**src/rtl/program_loader_pkg.sv**
```systemverilog
// Shared types and widths for the program loader: FSM states and stream/word geometry.
package program_loader_pkg;

  typedef enum logic [1:0] {
    IDLE  = 2'd0,
    RECV  = 2'd1,
    WRITE = 2'd2,
    DONE  = 2'd3
  } loaderState_t;

  localparam int unsigned BYTES_PER_WORD = 4;
  localparam int unsigned BYTE_W         = 8;
  localparam int unsigned WORD_W         = 32;
  localparam int unsigned IDX_W          = 2;
  localparam int unsigned LEN_W          = 15;
  localparam int unsigned ADDR_W         = 32;

endpackage

```
**src/rtl/program_loader_byte_packer.sv**
```systemverilog
// Big-endian byte packer: holds the first three bytes of a word and presents the full
// word combined with the byte on ByteIn, so the word is usable on the edge of its 4th byte.
module byte_packer
  import program_loader_pkg::*;
(
  input  logic              Clock,
  input  logic              Reset,
  input  logic              Shift,
  input  logic              Clear,
  input  logic [BYTE_W-1:0] ByteIn,
  output logic [WORD_W-1:0] Word,
  output logic              Full
);

  localparam int unsigned HOLD_W = WORD_W - BYTE_W;

  logic [HOLD_W-1:0] holdReg;
  logic [IDX_W-1:0]  byteIdx;

  always_ff @(posedge Clock or posedge Reset) begin
    if (Reset) begin
      holdReg <= '0;
      byteIdx <= '0;
    end else if (Clear) begin
      holdReg <= '0;
      byteIdx <= '0;
    end else if (Shift) begin
      holdReg <= {holdReg[HOLD_W-BYTE_W-1:0], ByteIn};
      byteIdx <= byteIdx + IDX_W'(1);
    end
  end

  // Full means the next shifted byte completes the word; the index wraps back to 0.
  assign Full = (byteIdx == IDX_W'(BYTES_PER_WORD - 1));
  assign Word = {holdReg, ByteIn};

endmodule

```
**src/rtl/program_loader.sv**
```systemverilog
// Loads a big-endian byte stream into instruction/data RAM as 32-bit words and holds
// the pipeline in reset until the whole image has been written.
module program_loader
  import program_loader_pkg::*;
#(
  parameter logic [ADDR_W-1:0] BASE_ADDR = 32'h0000_0000,
  parameter int unsigned       MAX_WORDS = 16384
) (
  input  logic              Clock,
  input  logic              Reset,
  input  logic              Start,
  input  logic [LEN_W-1:0]  Length,
  input  logic [BYTE_W-1:0] ByteIn,
  input  logic              ByteValid,
  output logic              ByteReady,
  output logic [ADDR_W-1:0] Mem_Address,
  output logic [WORD_W-1:0] Mem_WriteData,
  output logic              Mem_MemWrite,
  output logic              CPU_Reset,
  output logic              Done,
  output logic              Error,
  output logic [LEN_W-1:0]  WordCount
);

  localparam logic [ADDR_W-1:0] BASE_ALIGNED = {BASE_ADDR[ADDR_W-1:2], 2'b00};

  loaderState_t      state, stateNext;
  logic [LEN_W-1:0]  lengthReg;
  logic [WORD_W-1:0] packWord;
  logic              packFull;
  logic              xfer, startLoad, startEmpty, startBad, wordDone;

  assign xfer = ByteValid && ByteReady && (state == RECV);

  byte_packer uPacker (
    .Clock  (Clock),
    .Reset  (Reset),
    .Shift  (xfer),
    .Clear  (startLoad || startEmpty),
    .ByteIn (ByteIn),
    .Word   (packWord),
    .Full   (packFull)
  );

  always_ff @(posedge Clock or posedge Reset) begin
    if (Reset) state <= IDLE;
    else       state <= stateNext;
  end

  // Start is only honoured from IDLE or DONE; a finished image can be reloaded.
  always_comb begin
    stateNext  = state;
    startLoad  = 1'b0;
    startEmpty = 1'b0;
    startBad   = 1'b0;
    wordDone   = 1'b0;
    case (state)
      IDLE, DONE: begin
        if (Start) begin
          if (Length == '0) begin
            startEmpty = 1'b1;
            stateNext  = DONE;
          end else if (32'(Length) > 32'(MAX_WORDS)) begin
            startBad  = 1'b1;
            stateNext = IDLE;
          end else begin
            startLoad = 1'b1;
            stateNext = RECV;
          end
        end
      end
      RECV: begin
        if (xfer && packFull) stateNext = WRITE;
      end
      WRITE: begin
        wordDone  = 1'b1;
        stateNext = ((WordCount + LEN_W'(1)) == lengthReg) ? DONE : RECV;
      end
      default: stateNext = IDLE;
    endcase
  end

  // Handshake/status outputs are registered decodes of the next state.
  always_ff @(posedge Clock or posedge Reset) begin
    if (Reset) begin
      ByteReady     <= 1'b0;
      Mem_MemWrite  <= 1'b0;
      Mem_Address   <= BASE_ALIGNED;
      Mem_WriteData <= '0;
      CPU_Reset     <= 1'b1;
      Done          <= 1'b0;
      Error         <= 1'b0;
      WordCount     <= '0;
      lengthReg     <= '0;
    end else begin
      ByteReady    <= (stateNext == RECV);
      Mem_MemWrite <= (stateNext == WRITE);
      Done         <= (stateNext == DONE);
      CPU_Reset    <= (stateNext != DONE);
      if (startLoad || startEmpty) begin
        Error     <= 1'b0;
        WordCount <= '0;
        lengthReg <= Length;
      end
      if (startLoad) Mem_Address <= BASE_ALIGNED;
      if (startBad)  Error <= 1'b1;
      if (xfer && packFull) Mem_WriteData <= packWord;
      if (wordDone) begin
        WordCount   <= WordCount + LEN_W'(1);
        Mem_Address <= Mem_Address + ADDR_W'(BYTES_PER_WORD);
      end
    end
  end

endmodule

```
**config.mk**
```make
export PLATFORM = asap7
export DESIGN_NAME = program_loader
export DESIGN_NICKNAME = d
export VERILOG_FILES = /design/src/rtl/program_loader_pkg.sv /design/src/rtl/program_loader_byte_packer.sv /design/src/rtl/program_loader.sv
export SDC_FILE = /design/constraint.sdc
export NUM_CORES = 1
export LEC_CHECK = 0
export BUFFER_PORTS_ARGS = -buffer_cell BUFx2_ASAP7_75t_R
export CORE_ASPECT_RATIO = 1.4
export CORE_MARGIN = 1
export CORE_UTILIZATION = 55
export CORNER = TC
export CTS_CLUSTER_DIAMETER = 10
export CTS_CLUSTER_SIZE = 25
export DETAILED_ROUTE_END_ITERATION = 7
export PLACE_DENSITY = 0.79
export SYNTH_ARGS = -nofsm -noshare
export SYNTH_HDL_FRONTEND = slang
export SYNTH_HIERARCHICAL = 1
export SYNTH_MINIMUM_KEEP_SIZE = 0
export SYNTH_SLANG_ARGS = --single-unit
```
**constraint.sdc**
```tcl
# times in ps, capacitances in fF
create_clock -name Clock -period 540 [get_ports Clock]
set_clock_uncertainty 5 [all_clocks]
set_input_delay 81 -clock Clock [delete_from_list [all_inputs] [get_ports Clock]]
set_output_delay 81 -clock Clock [all_outputs]
set_load 5 [all_outputs]
```
==> After elaboration in Yosys (flattened, before gate mapping) <==
Index checks and enable logic that the tools add are counted.
Widths: inputs -> output; s select.
{ "totals": {"ff_bits": 127, "input_bits": 27, "out_inout_bits": 84, "wordCells": 64} }
{ "classes": {"add_sub_neg": 3, "order_cmp": 1, "n_eq_ne": 9, "mux": 28, "n_reduce_logical": 11} }
{ "ops": {"columns": ["cell", "n"], "rows": [
  ["$mux 32", 2],
  ["$mux 24", 2],
  ["$add 32x3->32 const B", 1],
  ["$mux 15", 2],
  ["$add 15x1->15 const B", 1],
  ["$eq 15x15->1", 1],
  ["$gt 15x15->1 const B", 1],
  ["$logic_not 15->1", 1],
  ["$mux 1", 15],
  ["$mux 2", 6],
  ["$eq 2x2->1 const B", 5],
  ["$reduce_bool 2->1", 4],
  ["$pmux 2 s3", 1],
  ["$eq 2x1->1 const B", 2],
  ["$logic_and 1x1->1", 3],
  ["$add 2x1->2 const B", 1],
  ["$logic_not 2->1", 1],
  ["$ne 2x2->1 const B", 1],
  ["$reduce_or 2->1", 1],
  ["$logic_or 1x1->1", 1]
]} }

==> Logic depth before layout (Yosys ltp) <==
Gate-level depths: netlist (run 1).
{ "depth": {"ltp_word": 8, "ltp_mapped": 10, "depth_no_buf": 7} }

==> Cells and area by module <==
Netlist (run 1), hierarchy kept.
{ "modules_own_cells": {"columns": ["module", "n_inst", "cells_each", "area_per_inst_um2", "seq_area_each_um2"], "rows": [
  ["program_loader", 1, 582, 78.513, 37.529],
  ["byte_packer", 1, 123, 18.502, 9.856]
]} }

==> Worst setup path before layout (run 1) <==
Ideal clock, no wire load.
{ "synth_timing": {"path_type": "flip-flop to flip-flop", "from": "reg Mem_Address[5]", "to": "reg Mem_Address[25]", "setup_ps": 8.5, "arrival_ps": 373.0, "required_time_ps": 526.5, "path_slack_ps": 153.5, "stages_incl_launch_ff": 8, "n_path_buf": 0, "synth_period_minus_slack_ps": 386.5, "cell_sequence": "DFFASRHQNx1 -> OR4x2 -> OR4x2 -> OR4x2 -> OR2x2 -> OR4x2 -> OA211x2 -> AO21x2"} }
{ "synth_between": {"elab_chain_len": 2} }
{ "synth_lines": {"columns": ["item", "line_no", "source"], "rows": [
  ["from (decl)", "program_loader.sv:16", "output logic [ADDR_W-1:0] Mem_Address,"],
  ["from (signal assigned)", "program_loader.sv:110", "Mem_Address <= Mem_Address + ADDR_W'(BYTES_PER_WORD);"],
  ["$add 32x3->32", "program_loader.sv:110", null],
  ["$mux 32", "program_loader.sv:108", "if (wordDone) begin"]
]} }
No other way between the ends.
A chain may end at the register's enable or synchronous reset.

==> Worst setup path after layout (run 1) <==
{ "layout_timing": {"from": "reg WordCount[0]", "to": "reg Done"} }
{ "layout_between": {"elab_chain_len": 5} }
{ "layout_lines": {"columns": ["item", "line_no", "source"], "rows": [
  ["from (decl)", "program_loader.sv:22", "output logic [LEN_W-1:0] WordCount"],
  ["from (signal assigned)", "program_loader.sv:109", "WordCount <= WordCount + LEN_W'(1);"],
  ["$add 15x1->15", "program_loader.sv:77", "stateNext = ((WordCount + LEN_W'(1)) == lengthReg) ? DONE : RECV;"],
  ["$eq 15x15->1", "program_loader.sv:77", null],
  ["$mux 2", "program_loader.sv:77", null],
  ["$pmux 2 s3", "program_loader.sv:57", "case (state)"],
  ["$eq 2x2->1", "program_loader.sv:98", "Done <= (stateNext == DONE);"],
  ["to (signal assigned)", "program_loader.sv:98", null],
  ["to (decl)", "program_loader.sv:20", "output logic Done,"]
]} }
No other way between the ends.

==> metrics, run 1 <==
status=finished, final reports clean; Area Overhead vs Synth=19.0%; Worst setup startpoint=WordCount[0]; CP Class=reg -> reg; I/O pin count=111; CTS resizes=0; TritonCTS clock tree=done; Yosys cell types=33; Clock Pin Slew Worst Setup and Hold Paths=15 ps; fmax=2390 MHz; Worst setup EP type=flop; largest net degree at the start of global routing=68; area of the mapped netlist=97.0 sq um; final worst-path cycle share=77.6%; number of max-cap violations=0; Mapped Avg Cell Area=0.138 sq um; Gate Count Post-Synth=705; CP Launch Type=flop; WL/cell=1.74 microns; Final setup violation count=0; crit path DAT=476 ps; relative slew slack=19.7%; Clock Sinks=125; Core ar.=172 sq um; reg2reg path depth=7; Finished Cell Area=115 sq um; postcts setup bufs=0; std cell rows=57; # diodes=0; post-layout min period=419 ps; number of DRC markers in iteration 0=191; wl on M2=656 microns; register area=47.4 sq um; fin. max-slew vios=0; remaining antenna violation count=0; Avg Vias per Cell=6.52; RSZ-0062 raised after global routing=no; PD cells=11600 nW/um^2; Fill cells=987; Max Buffers Root-to-Sink=2; R2R Path End=Done; DR DRC count=0; DP HPWL=1.31 mm; root buffer cell=BUFx4; M3 WL=925 microns; Port Buf Inserts=108; Reg2Reg Setup Slack=121 ps; post-synthesis register bit count=125; Die Span Y=17.7 microns; YS warnings=33; min-delay worst type=in -> reg; H-Tree Depth=4; Total Wirelength=1.82 mm; Peak VDD IR=5.71 mV; hold_buf cts=0; Die X=13.2 microns; GR Overflow Total=0; reg2reg start=WordCount[0]; drt pass-1 iters=4; vias in the first global route=6325; GP Congestion=0.528; global-route wire length before repair=2.98 mm; Starting Density=56.4%; DR vias=6792; die area=234 sq um; area of the multi-input gates=39.4 sq um; Total GRT Usage=9.53%; Final Hold Viols=0; share of cells above drive strength 1=30.9%; nets@finish=941; Clock Latency Late Sink=83 ps; CP Max Fanout=15; Tightest Pin Transition=257 ps; post-placement cell area=110 sq um; CTS buffer count=17; Worst EP required=597 ps; Lkg Pwr=82.2 nW; setup TNS=0 ps; critical path capture point=Done; post-synthesis sequential area ratio=48.8%; M4 routed WL=177 microns
-- flip-flops by register name, indices dropped and copies added, names as in the netlist, 2 cells and up --
name             cells
Mem_WriteData       32
state                2
WordCount           15
uPacker/byteIdx      2
lengthReg           15
uPacker/holdReg     24
Mem_Address         30
-- where the power goes --
group	internal [mW]	switching [mW]
Sequential	0.393	0.0754
Clock	0.170	0.120
Combinational	0.271	0.316
Total	0.833	0.511
-- layout make-up --
cell class                      instances  area share, %
Clock buffer                           22           3.66
Clock inverter                         10          0.985
Inverter                              135           5.27
Multi-Input combinational cell        395           34.1
Sequential cell                       125           41.0
Tap cell                              114           2.88
Tie cell                              127           4.81
Timing Repair Buffer                  113           7.25
-- how the worst min path moves through the flow --
stage                        start        endpoint  slack (ps)  cells after the start
floorplan                    Error           Error          51                      1
global route             Length[4]    lengthReg[4]          12                      2
global placement    Mem_Address[6]  Mem_Address[6]          57                      1
finish                   Length[0]    lengthReg[0]          17                      2
CTS                      Length[0]    lengthReg[0]          14                      2
detailed placement           Error           Error          56                      1
-- metrics by stage --
step	utilization [%]	instances	setup WS, ps	hold slack (ps)	power (mW)
floorplan	-	829	76.4	51.3	0.977
CTS	67.1	1041	121	13.8	1.35
detailed placement	64.0	1009	127	55.8	1.06
global placement	64.0	1009	130	57.0	1.06
global route	67.1	1041	109	12.4	1.39
finish	67.1	1041	121	16.8	1.34
-- cell usage in the layout, fill, tap and decap left out, types with 19 or more instances in the layout --
cell	synthesis	final
AND3x1	25	25
OA21x2	59	59
NAND2x1	54	54
OR3x1	26	26
BUFx10	0	19
BUFx2	43	109
INVx1	134	133
TIEHIx1	2	125
AO21x1	87	87
DFFASRHQNx1	125	125
OA211x2	29	29
-- per-layer routing --
metal	GRT usage (%)	part of all wire [%]	vias up
M2	21.5	36	3714
M5	2.74	3.0	0
M7	0	0	-
M3	19.7	51	418
M1	-	-	2591
M4	2.92	9.8	69
M6	0	0	0
-- cell families after synthesis --
| family | Yosys count | synth area share (%) |
|---|---|---|
| xor gates and xnor gates | 18 | 2.98 |
| AOI/OAI and AO/OA | 203 | 21.0 |
| DFF | 125 | 48.8 |
| other | 3 | 0.135 |
| buffers and inverters | 182 | 10.4 |
| and+or+nand+nor | 174 | 16.6 |
-- worst max-delay path: stages, from the launching register on --
cell and delay [ps]:
DFFASRHQNx1 91, OR4x1 92, OR3x1 55, XNOR2x2 33, AND4x1 29, AND4x1 30, AO21x1 32, AND2x2 27
-- cell usage after synthesis --
cell	instances	share of area, %
AND2x2	9	0.81
NAND2x1	54	4.9
AO32x1	2	0.24
BUFx2	43	3.2
AND4x1	5	0.53
OA211x2	29	3.5
NOR3x1	2	0.33
OR3x1	26	2.3
AO221x1	1	0.15
DFFASRHQNx1	125	49
OR2x2	15	1.4
OR5x1	2	0.24
NOR2x1	10	0.90
TIEHIx1	2	0.090
OR4x1	16	1.7
OR4x2	6	0.72
AND3x2	1	0.11
AOI211x1	2	0.36
TIELOx1	1	0.045
INVx11	1	0.20
BUFx12f	3	0.81
XNOR2x2	16	2.6
AOI21x1	3	0.36
AO21x1	87	7.8
OA21x2	59	6.2
XOR2x2	2	0.33
BUFx6f	1	0.15
INVx1	134	6.0
NAND3x1	2	0.33
AND3x1	25	2.3
AND5x1	1	0.12
OAI21x1	18	2.2
AO21x2	2	0.21
No activity file was read; power rests on OpenSTA's default activity.
==> run 2, diff against run 1 <==
--- a/config.mk
+++ b/config.mk
@@ -5,6 +5,7 @@
 export SDC_FILE = /design/constraint.sdc
 export NUM_CORES = 1
 export LEC_CHECK = 0
+export ABC_AREA = 1
 export BUFFER_PORTS_ARGS = -buffer_cell BUFx2_ASAP7_75t_R
 export CORE_ASPECT_RATIO = 1.4
 export CORE_MARGIN = 1
@@ -13,7 +14,7 @@
 export CTS_CLUSTER_DIAMETER = 10
 export CTS_CLUSTER_SIZE = 25
 export DETAILED_ROUTE_END_ITERATION = 7
-export PLACE_DENSITY = 0.79
+export PLACE_DENSITY = 0.78
 export SYNTH_ARGS = -nofsm -noshare
 export SYNTH_HDL_FRONTEND = slang
 export SYNTH_HIERARCHICAL = 1
==> constraint.sdc (replaced) <==
# times in ps, capacitances in fF
create_clock -name Clock -period 395 [get_ports Clock]
set_clock_uncertainty 5 [all_clocks]
set_input_delay 59.25 -clock Clock [delete_from_list [all_inputs] [get_ports Clock]]
set_output_delay 59.25 -clock Clock [all_outputs]
set_load 5 [all_outputs]
==> run 2 against run 1 <==
Cell count is 5.3% higher. Worst setup slack worse by 85 ps. Critical path depth is 2 higher. Global-route usage is 1.0 points higher. Hold slack worse by 11 ps. Utilization is 0.18 points higher. Final area is 5.8% higher. Area after synthesis is 4.0% higher. Sequential cell count stayed put. Critical endpoint is now CPU_Reset. Largest cell class unchanged.
==> metrics, run 2 <==
status=finished, final reports clean; DR vias=7067 (+4.0%); Max Buffers Root-to-Sink=2 (unchanged); Core ar.=182 sq um (+5.5%); WL/cell=1.82 microns (+4.6%); global-route wire length before repair=3.25 mm (+9.0%); register area=47.4 sq um (unchanged); vias in the first global route=6648 (+5.1%); Psw=678 uW (+33%); post-synth top area share=47.0% (-1.9 points); Area Overhead vs Synth=21.1%; Port Buf Inserts=108 (unchanged); CP Class=reg -> reg; switching share of power=41.7% (+3.7 points); Clock Sinks=125 (unchanged); CTS resizes=0 (unchanged); Clock Latency Late Sink=84 ps (about the same); most frequent cell on the critical path=XOR2x2; share of cells above drive strength 1=24.7% (-6.1 points); Biggest register=Mem_WriteData; drt pass-1 iters=4 (unchanged); CP Max Fanout=5 (-10); relative slew slack=33.3% (+14 points); Clock Power Share=24.4% (+2.8 points); CP Launch Type=flop; combinational power share=42.4% (-1.2 points); RSZ-0062 raised after global routing=no; Worst EP required=452 ps (-145 ps); YS warnings=33 (unchanged); crit path DAT=416 ps (-60 ps); slowest cell on the critical path=DFFASRHQNx1; Tightest Pin Transition=214 ps (-43.6 ps); Die X=13.4 microns (+1.7%); GR Overflow Total=0 (unchanged); sequential share of power=33.2% (-1.6 points); count leader, synth=INVx1; largest net degree at the start of global routing=43 (-37%); DP HPWL=1.50 mm (+14%); Yosys cell types=37 (+12%); Die Span Y=18.0 microns (+1.8%); Clock Pin Slew Worst Setup and Hold Paths=14 ps (about the same); CP cell instances=NOR2x1 > NAND3x2 > NOR3x1 > XOR2x2 > XOR2x2 > INVx1 > NAND3x1 > OAI21x1 > NAND2x2; final worst-path cycle share=90.9% (+13 points); top post-synthesis cells by area=DFFASRHQNx1, INVx1, AO21x1; Total Wirelength=2.00 mm (+10%); min-delay worst type=in -> reg; CTS buffer count=17 (unchanged); most common cell after layout, fill and taps aside=INVx1; fin. max-slew vios=0 (unchanged); post-layout util=67.3% (+0.18 points); post-synthesis sequential area ratio=47.0% (-1.9 points); Slowest Stage Delay on Critical Path=73 ps (-19 ps); post-layout min period=359 ps (-60.0 ps); # diodes=0 (unchanged); Mapped Avg Cell Area=0.141 sq um (+2.3%); nets@finish=992 (+5.4%); I/O pin count=111 (unchanged); H-Tree Depth=4 (unchanged); die area=242 sq um (+3.5%); max reg flops=32 (unchanged); fmax=2780 MHz (+17%); reg2reg start=WordCount[4]; DR DRC count=0 (unchanged); Final Hold Viols=0 (unchanged); Worst setup startpoint=WordCount[4]; std cell rows=59 (+3.5%); area of the mapped netlist=101 sq um (+4.0%); number of max-cap violations=0 (unchanged); Starting Density=55.6% (-0.80 points); Fill cells=1033 (+4.7%); root buffer cell=BUFx4; Post-synth ARST share=100% (unchanged); GP Congestion=0.545 (+3.3%); Lkg Pwr=86.2 nW (+4.9%); most frequent cells after synthesis=INVx1, DFFASRHQNx1, AO21x1; Final setup violation count=0 (unchanged); ys flop type=DFFASRHQNx1; Gate Count Post-Synth=717 (+1.7%); largest area contributor in the netlist=DFFASRHQNx1; Worst setup EP type=flop; Largest regs=Mem_WriteData: 32 flops, Mem_Address: 30 flops, uPacker/holdReg: 24 flops; Total GRT Usage=10.5% (+1.0 points); Peak VDD IR=4.84 mV (-15%); area of the multi-input gates=42.7 sq um (+8.4%); Avg Vias per Cell=6.45 (-1.2%); Hold Crit Start=Length[4]; number of DRC markers in iteration 0=172 (-9.9%); post-synthesis register bit count=125 (unchanged); PD cells=13300 nW/um^2 (+14%); most frequent cells in the layout=INVx1, DFFASRHQNx1, TIEHIx1, BUFx2, AO21x1; remaining antenna violation count=0 (unchanged); setup TNS=0 ps (unchanged); P_int=946 uW (+14%); TritonCTS clock tree=done
-- run 2: changes by cell type after synthesis, sizes merged, moves of 25 or more --
cell and delta:
OA21 -54, NOR2 +45, AND3 +31, OAI22 +28
OA211 -27, AO21 -25
-- run 2: path summary, 6_finish.rpt --
| check | end | slack, ps | cells after the start |
|---|---|---|---|
| setup / recovery | CPU_Reset | 36 | 9 |
| hold / removal | lengthReg[4] | 6 | 3 |
| setup reg to reg | CPU_Reset | 36 | 9 |
| hold reg to reg | uPacker/holdReg[22] | 52 | 1 |
| max in group asynchronous | Mem_Address[25] | 272 | 4 |
| min in group asynchronous | lengthReg[12] | 7 | 3 |
-- run 2: cells by family (layout without fill, tap and decap cells) --
| logic type | count (synthesis) | in the layout | share of synthesized area, % |
|---|---|---|---|
| flops | 125 | 125 | 47.0 |
| simple gates | 207 | 207 | 20.7 |
| xor+xnor | 21 | 21 | 3.35 |
| other cells | 3 | 127 | 0.130 |
| buf+inv | 195 | 332 | 10.6 |
| compound gates | 166 | 166 | 18.2 |
-- run 2: metrics by stage --
step                instances  setup slack [ps]  cell area, sq um  hold slack [ps]  power (mW)
floorplan                 841              41.8               106             49.0        1.11
global placement         1050              42.6               116             51.2        1.22
detailed placement       1050              36.5               116             50.9        1.23
CTS                      1093              37.5               122             3.51        1.63
global route             1096              24.5               122            0.866        1.68
finish                   1096              35.9               122             5.91        1.62
-- run 2: power groups by stage --
stage	logic, mW	registers, mW	clock network [mW]
after floorplan	0.582	0.533	0
after global placement	0.681	0.544	0
after detailed placement	0.685	0.546	0
after CTS	0.691	0.540	0.399
after global routing	0.721	0.545	0.411
final	0.689	0.539	0.396
-- run 2: timing repair --
| item | in CTS | in global routing |
|---|---|---|
| hold endpoints to repair | 36 | 3 |
| hold buffers | 11 | 3 |
| setup buffers | 0 | 0 |
-- run 2: final cells by class --
class | count | area share (%)
tie cells | 127 | 4.55
inverters | 159 | 5.81
repair buffers | 141 | 8.83
flip-flops and latches | 125 | 38.8
clock inverters | 8 | 0.537
well taps | 118 | 2.82
clock buffers | 24 | 3.70
multi-input cells | 394 | 35.0
-- run 2: critical path: cells and delay by family, from the launching register on --
kind                   cells  cell delay (ps)
buffers and inverters      1               11
flip-flops                 1               73
XOR/XNOR                   2               75
AND/OR/NAND/NOR            5              148
AO/OA/AOI/OAI              1               24
-- run 2: per-layer routing --
metal	vias up	wire length (microns)	GRT usage [%]
M1	2664	-	-
M2	3928	651	21.4
M3	394	1090	22.9
M4	81	183	3.93
M5	0	69	3.24
M6	0	0	0
M7	-	0	0
